==> src/rtl/data_sram_ctrl.sv <==
// Data-memory responder: runs a 32-bit load/store as two 16-bit async-SRAM accesses (low half, then high half).
// Latency: 2*WAIT_CYCLES+1 cycles with ready low, then one DONE cycle with ready high and rdata valid.
// Backpressure: ready drops while a request is pending and rises only in DONE; the pipeline freezes on ~ready.
//
// Ports:
//   clk, reset (async, active-low)
//   MEM_R_EN/MEM_W_EN, address, wdata : request from the MEM stage
//   rdata, ready                      : load result and pipeline freeze control
//   SRAM_ADDR, SRAM_WE_N, SRAM_DQ_OUT, SRAM_DQ_OE, SRAM_DQ_IN : external SRAM bus
module data_sram_ctrl #(
    parameter int unsigned BASE_ADDR   = 1024,
    parameter int unsigned WAIT_CYCLES = 2
) (
    input  logic        clk,
    input  logic        reset,
    input  logic        MEM_R_EN,
    input  logic        MEM_W_EN,
    input  logic [31:0] address,
    input  logic [31:0] wdata,
    output logic [31:0] rdata,
    output logic        ready,
    output logic [17:0] SRAM_ADDR,
    output logic        SRAM_WE_N,
    output logic [15:0] SRAM_DQ_OUT,
    output logic        SRAM_DQ_OE,
    input  logic [15:0] SRAM_DQ_IN
);

    typedef enum logic [1:0] {
        IDLE = 2'd0,
        LOW  = 2'd1,
        HIGH = 2'd2,
        DONE = 2'd3
    } state_t;

    // Counter value on the final cycle of each half access.
    localparam logic [3:0] LAST_CNT = 4'(WAIT_CYCLES - 1);

    state_t      r_state;
    logic [3:0]  r_cnt;
    logic        r_is_wr;
    logic [16:0] r_word;
    logic [15:0] r_wdata_hi;

    logic [31:0] w_off;
    logic [16:0] w_word;
    logic        w_unused;

    // Word index relative to the SRAM window; bits outside [18:2] are dropped.
    assign w_off    = address - 32'(BASE_ADDR);
    assign w_word   = w_off[18:2];
    assign w_unused = ^{w_off[31:19], w_off[1:0]};

    // Combinational so the pipeline freezes in the same cycle the request appears.
    assign ready = ~(MEM_R_EN | MEM_W_EN) | (r_state == DONE);

    always_ff @(posedge clk or negedge reset) begin
        if (!reset) begin
            r_state     <= IDLE;
            r_cnt       <= 4'd0;
            r_is_wr     <= 1'b0;
            r_word      <= 17'd0;
            r_wdata_hi  <= 16'd0;
            rdata       <= 32'd0;
            SRAM_ADDR   <= 18'd0;
            SRAM_WE_N   <= 1'b1;
            SRAM_DQ_OUT <= 16'd0;
            SRAM_DQ_OE  <= 1'b0;
        end else begin
            case (r_state)
                IDLE: begin
                    if (MEM_W_EN | MEM_R_EN) begin
                        // Store takes priority when both enables are high.
                        r_is_wr    <= MEM_W_EN;
                        r_word     <= w_word;
                        r_wdata_hi <= wdata[31:16];
                        r_cnt      <= 4'd0;
                        r_state    <= LOW;
                        SRAM_ADDR  <= {w_word, 1'b0};
                        if (MEM_W_EN) begin
                            SRAM_WE_N   <= 1'b0;
                            SRAM_DQ_OE  <= 1'b1;
                            SRAM_DQ_OUT <= wdata[15:0];
                        end
                    end
                end
                LOW: begin
                    if (r_cnt == LAST_CNT) begin
                        if (!r_is_wr) begin
                            rdata[15:0] <= SRAM_DQ_IN;
                        end else begin
                            SRAM_DQ_OUT <= r_wdata_hi;
                        end
                        r_cnt     <= 4'd0;
                        r_state   <= HIGH;
                        SRAM_ADDR <= {r_word, 1'b1};
                    end else begin
                        r_cnt <= r_cnt + 4'd1;
                    end
                end
                HIGH: begin
                    if (r_cnt == LAST_CNT) begin
                        if (!r_is_wr) begin
                            rdata[31:16] <= SRAM_DQ_IN;
                        end
                        r_cnt      <= 4'd0;
                        r_state    <= DONE;
                        SRAM_WE_N  <= 1'b1;
                        SRAM_DQ_OE <= 1'b0;
                    end else begin
                        r_cnt <= r_cnt + 4'd1;
                    end
                end
                DONE: begin
                    r_state <= IDLE;
                end
                default: begin
                    r_state <= IDLE;
                end
            endcase
        end
    end

endmodule
==> config.mk <==
export PLATFORM = ihp-sg13g2
export DESIGN_NAME = data_sram_ctrl
export DESIGN_NICKNAME = d
export VERILOG_FILES = /design/src/rtl/data_sram_ctrl.sv
export SDC_FILE = /design/constraint.sdc
export NUM_CORES = 1
export LEC_CHECK = 0
export ABC_AREA = 1
export BUFFER_PORTS_ARGS = -buffer_cell sg13g2_buf_4
export CAP_MARGIN = 25
export CELL_PAD_IN_SITES_DETAIL_PLACEMENT = 0
export CELL_PAD_IN_SITES_GLOBAL_PLACEMENT = 1
export CORE_AREA = 18 18 171 174
export DETAILED_ROUTE_END_ITERATION = 10
export DIE_AREA = 0 0 189 192
export GPL_TIMING_DRIVEN = 0
export PLACE_DENSITY_LB_ADDON = 0.1
export SETUP_SLACK_MARGIN = 0.15
export SYNTH_ARGS = -nofsm -noshare
export SYNTH_HDL_FRONTEND = slang
export SYNTH_SLANG_ARGS = --single-unit
export TNS_END_PERCENT = 30
==> constraint.sdc <==
create_clock -name clk -period 1.3 [get_ports clk]
set_input_delay 0.065 -clock clk [delete_from_list [all_inputs] [get_ports clk]]
set_output_delay 0.065 -clock clk [all_outputs]
set_load 0.01 [all_outputs]
==> results.yml, run 1 <==
route:
  metal2Wirelength_um: 10700
  dr_total_vias: 4042
  routed_wirelength_um: 20600
  antenna_left: 0
  remaining_drc_errors: 0
  dr.pass1.iters: 4
  drt_iter0_markers: 226
  wl_metal3_um: 9780
  viasPerCell: 5.40
  routedWlPerCell_um: 27.5
  wl_metal4_um: 131
die:
  die_width_um: 189
  start_util_pct: 35.9
  core_um2: 23700
  rows: 41
  die_area_um2: 36300
  die_h_um: 192
  io_pins: 153
  nWellTaps: 0
cts:
  htree_levels: 4
  numCtsBuffers: 17
  tritoncts: "built"
  clk_pin_slew_worst_paths_ps: 30
  clockBufferDepth: 2
  clk_latency_ps: 300
  clockRootBuffer: "buf_8"
  cts.sinks: 108
timing:
  slew_violations: 0
  hold_viol_final: 0
  fin_crit_sh_pct: 88.1
  grt_setup_unrepaired: "true"
  fin_ws_ps: 155
  drv_fanout: 1
  worstMarginPinSlew_ps: 252
  whs_ps: 25.6
  report.final.setup_viol: 0
  fmax_mhz: 874
  maxSlewHeadroom_pct: 90.0
  finClkSkew_ps: 7.23
  period_minus_slack_ps: 1140
power_and_ir_drop:
  power.total_mw: 15.8
  switching_share_pct: 25.7
  power.leakage_nw: 775
  p_per_area_nw_per_um2: 1190
  ir_drop_uv: 21100
  clkPwrFrac_pct: 17.7
  pwr-share-comb_pct: 36.4
  intPower_mw: 11.8
  seqPwrFrac_pct: 46.0
  switchingPower_mw: 4.07
critical_path:
  cp_cell_sequence: "inv_2 -> nand4_1 -> buf_4 -> nor2_2 -> inv_2 -> nor2_2 -> buf_8 -> buf_16 -> mux2_1"
  required_ps: 1480
  crit_buf_inv: 5
  endpoint_kind: "register"
  start_kind: "register"
  crit_type: "register to register"
  crit_fanout: 8
  worstPathArrival_ps: 1330
  critical-path-top-delay-family: "buffers and inverters"
  critical-path-max-stage-delay_ps: 190
  slowest_stage: "dfrbpq_2"
synthesis:
  synth_xor_area_share_pct: 1.03
  synth_seq_area_share_pct: 62.3
  ys_ff_latch: 108
  synthCells: 459
  syn-cell-area_um2: 8490
  avgSynthCellArea_um2: 18.5
  yosys_warnings: 1
  synth_nets: 543
  synth_ff_type: "dfrbpq_1"
  synth_comb_area_leader: "compound AO/OA/AOI/OAI gates"
  synth-compound-area-share_pct: 11.4
  synthDistinctLibCells: 21
  synthSimpleGateAreaFrac_pct: 11.1
  synth_mux_area_share_pct: 8.12
status:
  violations: "max-fanout violations"
  status: "finished with violations"
global_route:
  grt.overflow.total: 0
  grt_max_degree: 17
  grt_pass1_wl_um: 31400
  antenna_found_initial: 0
  first_global_vias: 4420
  grt.total_usage_pct: 7.83
final_layout:
  antenna_cells: 0
  drive_above_1_share_pct: 31.1
  layout.nets: 830
  design_area_um2: 13300
  final_core_util_pct: 56.2
  syn2layout_area_growth_pct: 56.5
placed_design:
  detailedPlace.worstSlack_ps: -411
  io_buffers: 137
  gp_congestion: 0.538
  dp_hpwl_um: 15700
  dpl_cell_area_um2: 10800
run:
  drv_cap: 0
worst_hold_path:
  hold_class: "input pin to register"
==> worst reg2reg max path, stage delays in order, from the launching register on <==
cell      delay, ps
dfrbpq_2        190
inv_2            40
nand4_1         110
buf_4           120
nor2_2           90
inv_2            50
nor2_2          100
buf_8           110
buf_16           70
mux2_1          150
==> cell usage in the layout (no fill, tap or decap) <==
master	instances
buf_4	146
dfrbpq_1	102
nand2_1	81
o21ai_1	69
dlygate4sd3_1	57
buf_1	56
inv_1	53
mux2_1	38
a21oi_1	20
buf_8	19
buf_16	19
nor2_1	15
nor2_2	15
buf_2	11
a21oi_2	8
a22oi_1	7
inv_2	6
xnor2_1	6
dfrbpq_2	6
nand3_1	4
nand4_1	3
nor3_2	2
nand2b_1	2
nand2_2	1
a21o_1	1
and2_1	1
==> stage by stage <==
stage                     instances  TNS [ps]
after global placement          596     -4280
after detailed placement        636    -15780
after CTS                       729         0
after global routing            748         0
after floorplan                 459         0
final                           748         0
==> path summary, 6_finish.rpt <==
check                                      startpoint                    endpoint  slack, ps  cells after the start
setup / recovery                 r_cnt[2]$_DFFE_PN0P_        rdata[7]$_DFFE_PN0P_        160                      9
hold / removal                               wdata[2]  SRAM_DQ_OUT[2]$_DFFE_PN0P_         30                      3
setup reg to reg                 r_cnt[2]$_DFFE_PN0P_        rdata[7]$_DFFE_PN0P_        160                      9
hold reg to reg            SRAM_DQ_OUT[9]$_DFFE_PN0P_  SRAM_DQ_OUT[9]$_DFFE_PN0P_        290                      2
max in group asynchronous                       reset       rdata[20]$_DFFE_PN0P_        380                      5
min in group asynchronous                       reset      r_word[11]$_DFFE_PN0P_        350                      3
==> routing by layer <==
metal | track usage [%] | part of all wire [%]
Metal5 | 0 | 0
Metal4 | 0 | 0.64
Metal3 | 12.9 | 47
Metal2 | 19.1 | 52
==> timing repair <==
item	in CTS	in global routing
setup buffers	15	19
gates resized for setup	50	53
hold buffers	57	0
hold endpoints to repair	78	0
pin swaps	5	10
endpoints found under the setup margin	92	93
==> sequential cells by signal (all words and copies together) (netlist names) <==
register / flops
SRAM_ADDR: 18
SRAM_DQ_OE: 1
SRAM_DQ_OUT: 16
SRAM_WE_N: 1
r_cnt: 4
r_is_wr: 1
r_state: 2
r_wdata_hi: 16
r_word: 17
rdata: 32
==> area by class of cell <==
class / instances / area [µm²]
fill: 1262 / 10400
multi-input combinational: 273 / 2790
clock buffer: 17 / 749
buffer: 23 / 290
timing repair buffer: 268 / 3830
clock inverter: 4 / 21.8
sequential: 108 / 5300
inverter: 55 / 310
==> cells in the mapped netlist, types with 4 or more instances <==
library cell	number	area share, %
nor2_1	27	2.3
a22oi_1	7	0.89
a21oi_1	28	3.0
buf_1	18	1.5
nand2_1	82	7.0
xnor2_1	6	1.0
mux2_1	38	8.1
inv_1	51	3.3
o21ai_1	69	7.4
nand3_1	4	0.43
dfrbpq_1	108	62
inv_2	4	0.34
==> power groups by stage <==
stage / logic (mW) / registers (mW) / clock network, mW
global placement: 4.38 / 7.27 / 0
CTS: 5.26 / 7.27 / 2.85
floorplan: 2.09 / 7.36 / 0
global route: 6.34 / 7.40 / 2.96
finish: 5.77 / 7.28 / 2.80
detailed placement: 4.63 / 7.29 / 0
==> logic make-up after synthesis <==
| group | after synthesis |
|---|---|
| AO/OA/AOI/OAI | 105 |
| XOR/XNOR | 6 |
| buffers and inverters | 78 |
| flip-flops | 108 |
| multiplexers | 38 |
| AND/OR/NAND/NOR | 124 |
Power figures use the tool's default switching activity.
==> inputs of run 2 (changes only) <==
- CELL_PAD_IN_SITES_DETAIL_PLACEMENT: 0 -> default
- CELL_PAD_IN_SITES_GLOBAL_PLACEMENT: 1 -> default
- PLACE_DENSITY_LB_ADDON: 0.1 -> default
==> run 2 against run 1 <==
Compared with the run above: the run still ends with max-fanout violations unresolved; maximum frequency is 1.1% lower; first-iteration DRC count fell by 41%; critical path depth up 1; final cell count fell by 1.2%; clock power hardly changed; worst setup slack worse by 13 ps; sequential share of layout area is 0.78 points higher; worst hold slack worse by 14 ps; flip-flop and latch count did not move; count of clock-buffer cells in the layout did not move; via count increased by 0.40%; clock skew fell by 3.3 ps; largest cell class unchanged; highest routed layer is now Metal5.
==> results.yml, run 2 (synthesis results as in run 1) <==
critical_path:
  crit_type: "register to register"
  crit_buf_inv: 6
  start_kind: "register"
  required_ps: 1470
  endpoint_kind: "register"
  critical-path-max-stage-delay_ps: 190
  critical-path-top-delay-family: "buffers and inverters"
  cp_cell_sequence: "inv_2 -> nand4_1 -> buf_4 -> buf_1 -> a22oi_1 -> buf_2 -> buf_8 -> buf_8 -> nor2_1 -> a21oi_1"
  slowest_stage: "dfrbpq_2"
  reg2reg_slack_ps: 140
  crit_fanout: 8
  cp_common_cell: "buf_8"
  worstPathArrival_ps: 1320
cts:
  clockRootBuffer: "buf_8"
  clockBufferDepth: 2
  htree_levels: 4
  cts.sinks: 108
  tritoncts: "built"
  clk_pin_slew_worst_paths_ps: 30
  clk_latency_ps: 290
  numCtsBuffers: 17
die:
  nWellTaps: 0
  die_width_um: 189
  die_h_um: 192
  io_pins: 153
  start_util_pct: 35.9
  rows: 41
  die_area_um2: 36300
  core_um2: 23700
power_and_ir_drop:
  clkPwrFrac_pct: 17.9
  intPower_mw: 11.6
  power.leakage_nw: 790
  ir_drop_uv: 13300
  p_per_area_nw_per_um2: 1200
  pwr-share-comb_pct: 35.5
  switchingPower_mw: 4.05
  seqPwrFrac_pct: 46.6
  switching_share_pct: 25.9
global_route:
  first_global_vias: 4404
  grt.total_usage_pct: 7.75
  grt.overflow.total: 0
  grt_max_degree: 17
  grt_pass1_wl_um: 31600
  antenna_found_initial: 0
status:
  violations: "max-fanout violations"
  status: "finished with violations"
timing:
  slew_violations: 0
  whs_ps: 11.5
  period_minus_slack_ps: 1160
  fin_crit_sh_pct: 89.1
  report.final.setup_viol: 0
  hold_viol_final: 0
  maxSlewHeadroom_pct: 89.4
  finClkSkew_ps: 3.95
  fmax_mhz: 864
  drv_fanout: 1
  grt_setup_unrepaired: "true"
  worstMarginPinSlew_ps: 267
  fin_ws_ps: 142
placed_design:
  detailedPlace.worstSlack_ps: -408
  dpl_cell_area_um2: 10800
  dp_hpwl_um: 15700
  io_buffers: 137
  gp_congestion: 0.565
  dpl.cell_count: 639
route:
  dr.pass1.iters: 4
  dr_total_vias: 4058
  antenna_left: 0
  drt_iter0_markers: 134
  routed_wirelength_um: 20900
  viasPerCell: 5.49
  routedWlPerCell_um: 28.2
  remaining_drc_errors: 0
final_layout:
  design_area_um2: 13000
  layout_commonest_cell: "buf_4"
  layout_common_cells: "buf_4, dfrbpq_1, nand2_1, o21ai_1, buf_1"
  final_core_util_pct: 55.1
  largest_reg_flops: 32
  syn2layout_area_growth_pct: 53.4
  antenna_cells: 0
  regMostFlops: "rdata"
  largestRegisters: "rdata (32), SRAM_ADDR (18), r_word (17)"
  nFillCells: 1239
  layout.nets: 821
  stdcell_count: 739
  drive_above_1_share_pct: 29.0
run:
  drv_cap: 0
worst_hold_path:
  hold_class: "input pin to register"
-- run 2: stage by stage --
| step | total power, mW | TNS (ps) |
|---|---|---|
| 2_1_floorplan | 9.45 | 0 |
| 4_1_cts | 15.2 | 0 |
| 6_report | 15.7 | 0 |
| 3_5_place_dp | 11.9 | -14170 |
| 3_3_place_gp | 11.6 | -2880 |
| 5_1_grt | 16.4 | 0 |
-- run 2: what timing repair did --
| action | in CTS | in global routing |
|---|---|---|
| hold buffers | 51 | 0 |
| hold endpoints to repair | 71 | 0 |
| pin swaps | 5 | 6 |
| setup buffers | 13 | 15 |
| setup endpoints to repair | 91 | 93 |
| resized for setup | 45 | 36 |
-- run 2: power groups by stage --
stage / clock (mW) / sequential, mW / combinational, mW
global route: 2.95 / 7.42 / 6.06
floorplan: 0 / 7.36 / 2.09
finish: 2.80 / 7.30 / 5.56
global placement: 0 / 7.27 / 4.32
CTS: 2.84 / 7.28 / 5.07
detailed placement: 0 / 7.31 / 4.58
-- run 2: final cells by class --
cell class                 instances  area, µm²  area share [%]
clock buffer                      17        749            5.75
timing repair buffer             259       3640            27.9
inverter                          55        310            2.38
clock inverter                     4       21.8           0.167
buffer                            23        287            2.20
multi-input combinational        273       2720            20.9
sequential                       108       5300            40.7
-- run 2: worst register-to-register path, stage delays in order (launching register included) --
cell      delay, ps
dfrbpq_2        190
inv_2            40
nand4_1         120
buf_4           120
buf_1            80
a22oi_1          70
buf_2           130
buf_8            90
buf_8            70
nor2_1           40
a21oi_1          70
-- run 2: layer usage --
| layer | vias to the layer above | global-route usage (%) | routed length [µm] | part of all wire [%] |
|---|---|---|---|---|
| Metal1 | 2152 | - | - | - |
| Metal2 | 1872 | 19.1 | 11000 | 53 |
| Metal3 | 32 | 12.7 | 9680 | 46 |
| Metal4 | 2 | 0 | 131 | 0.63 |
| Metal5 | - | 0 | 8 | 0.038 |
-- run 2: path summary, 6_finish.rpt --
path | cells past startpoint | endpoint | from
hold reg to reg | 2 | SRAM_ADDR[4]$_DFFE_PN0P_ | SRAM_ADDR[4]$_DFFE_PN0P_
setup reg to reg | 10 | SRAM_DQ_OUT[15]$_DFFE_PN0P_ | r_cnt[3]$_DFFE_PN0P_
min in group asynchronous | 3 | r_word[0]$_DFFE_PN0P_ | reset
hold / removal | 3 | SRAM_DQ_OE$_DFFE_PN0P_ | MEM_W_EN
max in group asynchronous | 5 | SRAM_ADDR[13]$_DFFE_PN0P_ | reset
setup / recovery | 10 | SRAM_DQ_OUT[15]$_DFFE_PN0P_ | r_cnt[3]$_DFFE_PN0P_
==> inputs of run 3 (changes only) <==
- GPL_TIMING_DRIVEN: 0 -> default
==> run 3 against run 2 <==
Compared with the run above: the run still ends with max-fanout violations unresolved; combinational power is 14% lower; critical path depth fell by 2; clock power about the same; power shrank 5.1%; cell area fell by 2.3%; largest cell class unchanged; largest power group unchanged; highest routed layer is now Metal4.
==> results.yml, run 3 (synthesis results as in run 1) <==
route:
  remaining_drc_errors: 0
  routedWlPerCell_um: 25.5
  drt_iter0_markers: 121
  dr_total_vias: 3899
  viasPerCell: 5.41
  routed_wirelength_um: 18400
  dr.pass1.iters: 4
  antenna_left: 0
power_and_ir_drop:
  power.total_mw: 14.9
  switching_share_pct: 24.9
  intPower_mw: 11.2
  clkPwrFrac_pct: 18.7
  p_per_area_nw_per_um2: 1170
  switchingPower_mw: 3.70
  power.leakage_nw: 812
  pwr-share-comb_pct: 32.2
  ir_drop_uv: 8730
  seqPwrFrac_pct: 49.1
timing:
  hold_viol_final: 0
  fmax_mhz: 872
  maxSlewHeadroom_pct: 91.1
  drv_fanout: 1
  finClkSkew_ps: 7.00
  period_minus_slack_ps: 1150
  worstMarginPinSlew_ps: 222
  report.final.setup_viol: 0
  fin_crit_sh_pct: 88.2
  slew_violations: 0
  tns_ps: 0
  grt_setup_unrepaired: "true"
die:
  die_h_um: 192
  io_pins: 153
  start_util_pct: 35.9
  rows: 41
  nWellTaps: 0
  core_um2: 23700
  die_width_um: 189
  die_area_um2: 36300
cts:
  cts.sinks: 108
  htree_levels: 4
  clockRootBuffer: "buf_8"
  clockBufferDepth: 2
  clk_pin_slew_worst_paths_ps: 30
  tritoncts: "built"
  clk_latency_ps: 300
  numCtsBuffers: 17
final_layout:
  antenna_cells: 0
  regArea_um2: 5300
  drive_above_1_share_pct: 28.6
  layout.nets: 803
  nFillCells: 1214
  layout_common_cells: "buf_4, dfrbpq_1, nand2_1, o21ai_1, dlygate4sd3_1"
  largest_reg_flops: 32
  regMostFlops: "rdata"
  multi_input_area_um2: 2710
  largestRegisters: "rdata (32), SRAM_ADDR (18), r_word (17)"
  syn2layout_area_growth_pct: 49.8
  layout_commonest_cell: "buf_4"
status:
  status: "finished with violations"
  violations: "max-fanout violations"
critical_path:
  required_ps: 1480
  crit_fanout: 5
  endpoint_kind: "register"
  worstPathArrival_ps: 1330
  start_kind: "register"
  crit_type: "register to register"
global_route:
  antenna_found_initial: 0
  grt.overflow.total: 0
  first_global_vias: 4276
  grt.total_usage_pct: 6.95
  grt_max_degree: 17
  grt_pass1_wl_um: 28600
placed_design:
  io_buffers: 137
  gp_congestion: 0.574
  dp_hpwl_um: 14000
worst_hold_path:
  hold_class: "input pin to register"
run:
  drv_cap: 0
[run 3: cell types whose count changed in the layout (fill, tap and decap cells not counted), moves of 2 or more]
cell | before | now
buf_4 | 139 | 144
a21oi_2 | 2 | 0
buf_8 | 22 | 8
a21oi_1 | 26 | 28
dlygate4sd3_1 | 51 | 58
buf_1 | 55 | 35
buf_2 | 15 | 20
[run 3: worst max-delay path: stages (launching register included)]
cell      delay, ps
dfrbpq_1        190
inv_2            50
nand4_1         100
buf_2           110
inv_1            50
nand2_2          70
nor2_2          140
buf_4           160
mux2_1          170
[run 3: final timing paths]
kind,startpoint,to,slack (ps),cells after the start
max,r_cnt[2]$_DFFE_PN0P_,rdata[31]$_DFFE_PN0P_,150,8
min,address[10],r_word[8]$_DFFE_PN0P_,10,4
max reg2reg,r_cnt[2]$_DFFE_PN0P_,rdata[31]$_DFFE_PN0P_,150,8
min reg2reg,SRAM_ADDR[1]$_DFFE_PN0P_,SRAM_ADDR[1]$_DFFE_PN0P_,300,2
max in group asynchronous,reset,rdata[25]$_DFFE_PN0P_,520,4
min in group asynchronous,reset,r_wdata_hi[1]$_DFFE_PN0P_,360,2
[run 3: area by class of cell]
cell class | instances | area share (%)
Multi-Input combinational cell | 273 | 21.3
Inverter | 55 | 2.44
Clock buffer | 17 | 5.89
Sequential cell | 108 | 41.6
Timing Repair Buffer | 264 | 28.6
Clock inverter | 4 | 0.171
[run 3: power groups by stage]
stage               Clock (mW)  Sequential, mW  Combinational [mW]
global route              2.95            7.41                5.29
floorplan                    0            7.36                2.09
CTS                       2.83            7.30                4.64
finish                    2.78            7.29                4.79
global placement             0            7.28                4.36
detailed placement           0            7.32                4.44
[run 3: metal layers]
layer | wire length (µm) | vias up | track usage [%] | share of wire [%]
Metal1 | - | 2115 | - | -
Metal2 | 9720 | 1770 | 16.7 | 53
Metal3 | 8650 | 14 | 11.7 | 47
Metal4 | 42 | 0 | 0 | 0.23
Metal5 | 0 | - | 0 | 0
[run 3: repair_timing]
action	in CTS	in global routing
gates resized for setup	10	35
endpoints found under the hold margin	81	0
endpoints found under the setup margin	64	75
hold buffers	58	0
pin swaps	0	3
setup buffers	1	2
[run 3: through the flow]
step | setup slack, ps | instances | cell area (µm²) | hold slack, ps | util, %
final | 154 | 721 | 12700 | 13.3 | 53.8
after global routing | 97.9 | 721 | 12700 | 28.6 | 53.8
after CTS | 118 | 719 | 12600 | 3.42 | 53.2
after detailed placement | 36.2 | 639 | 10800 | 234 | 45.8
after global placement | 83.0 | 639 | 10800 | 236 | 45.8
after floorplan | 146 | 459 | 8490 | 162 | -
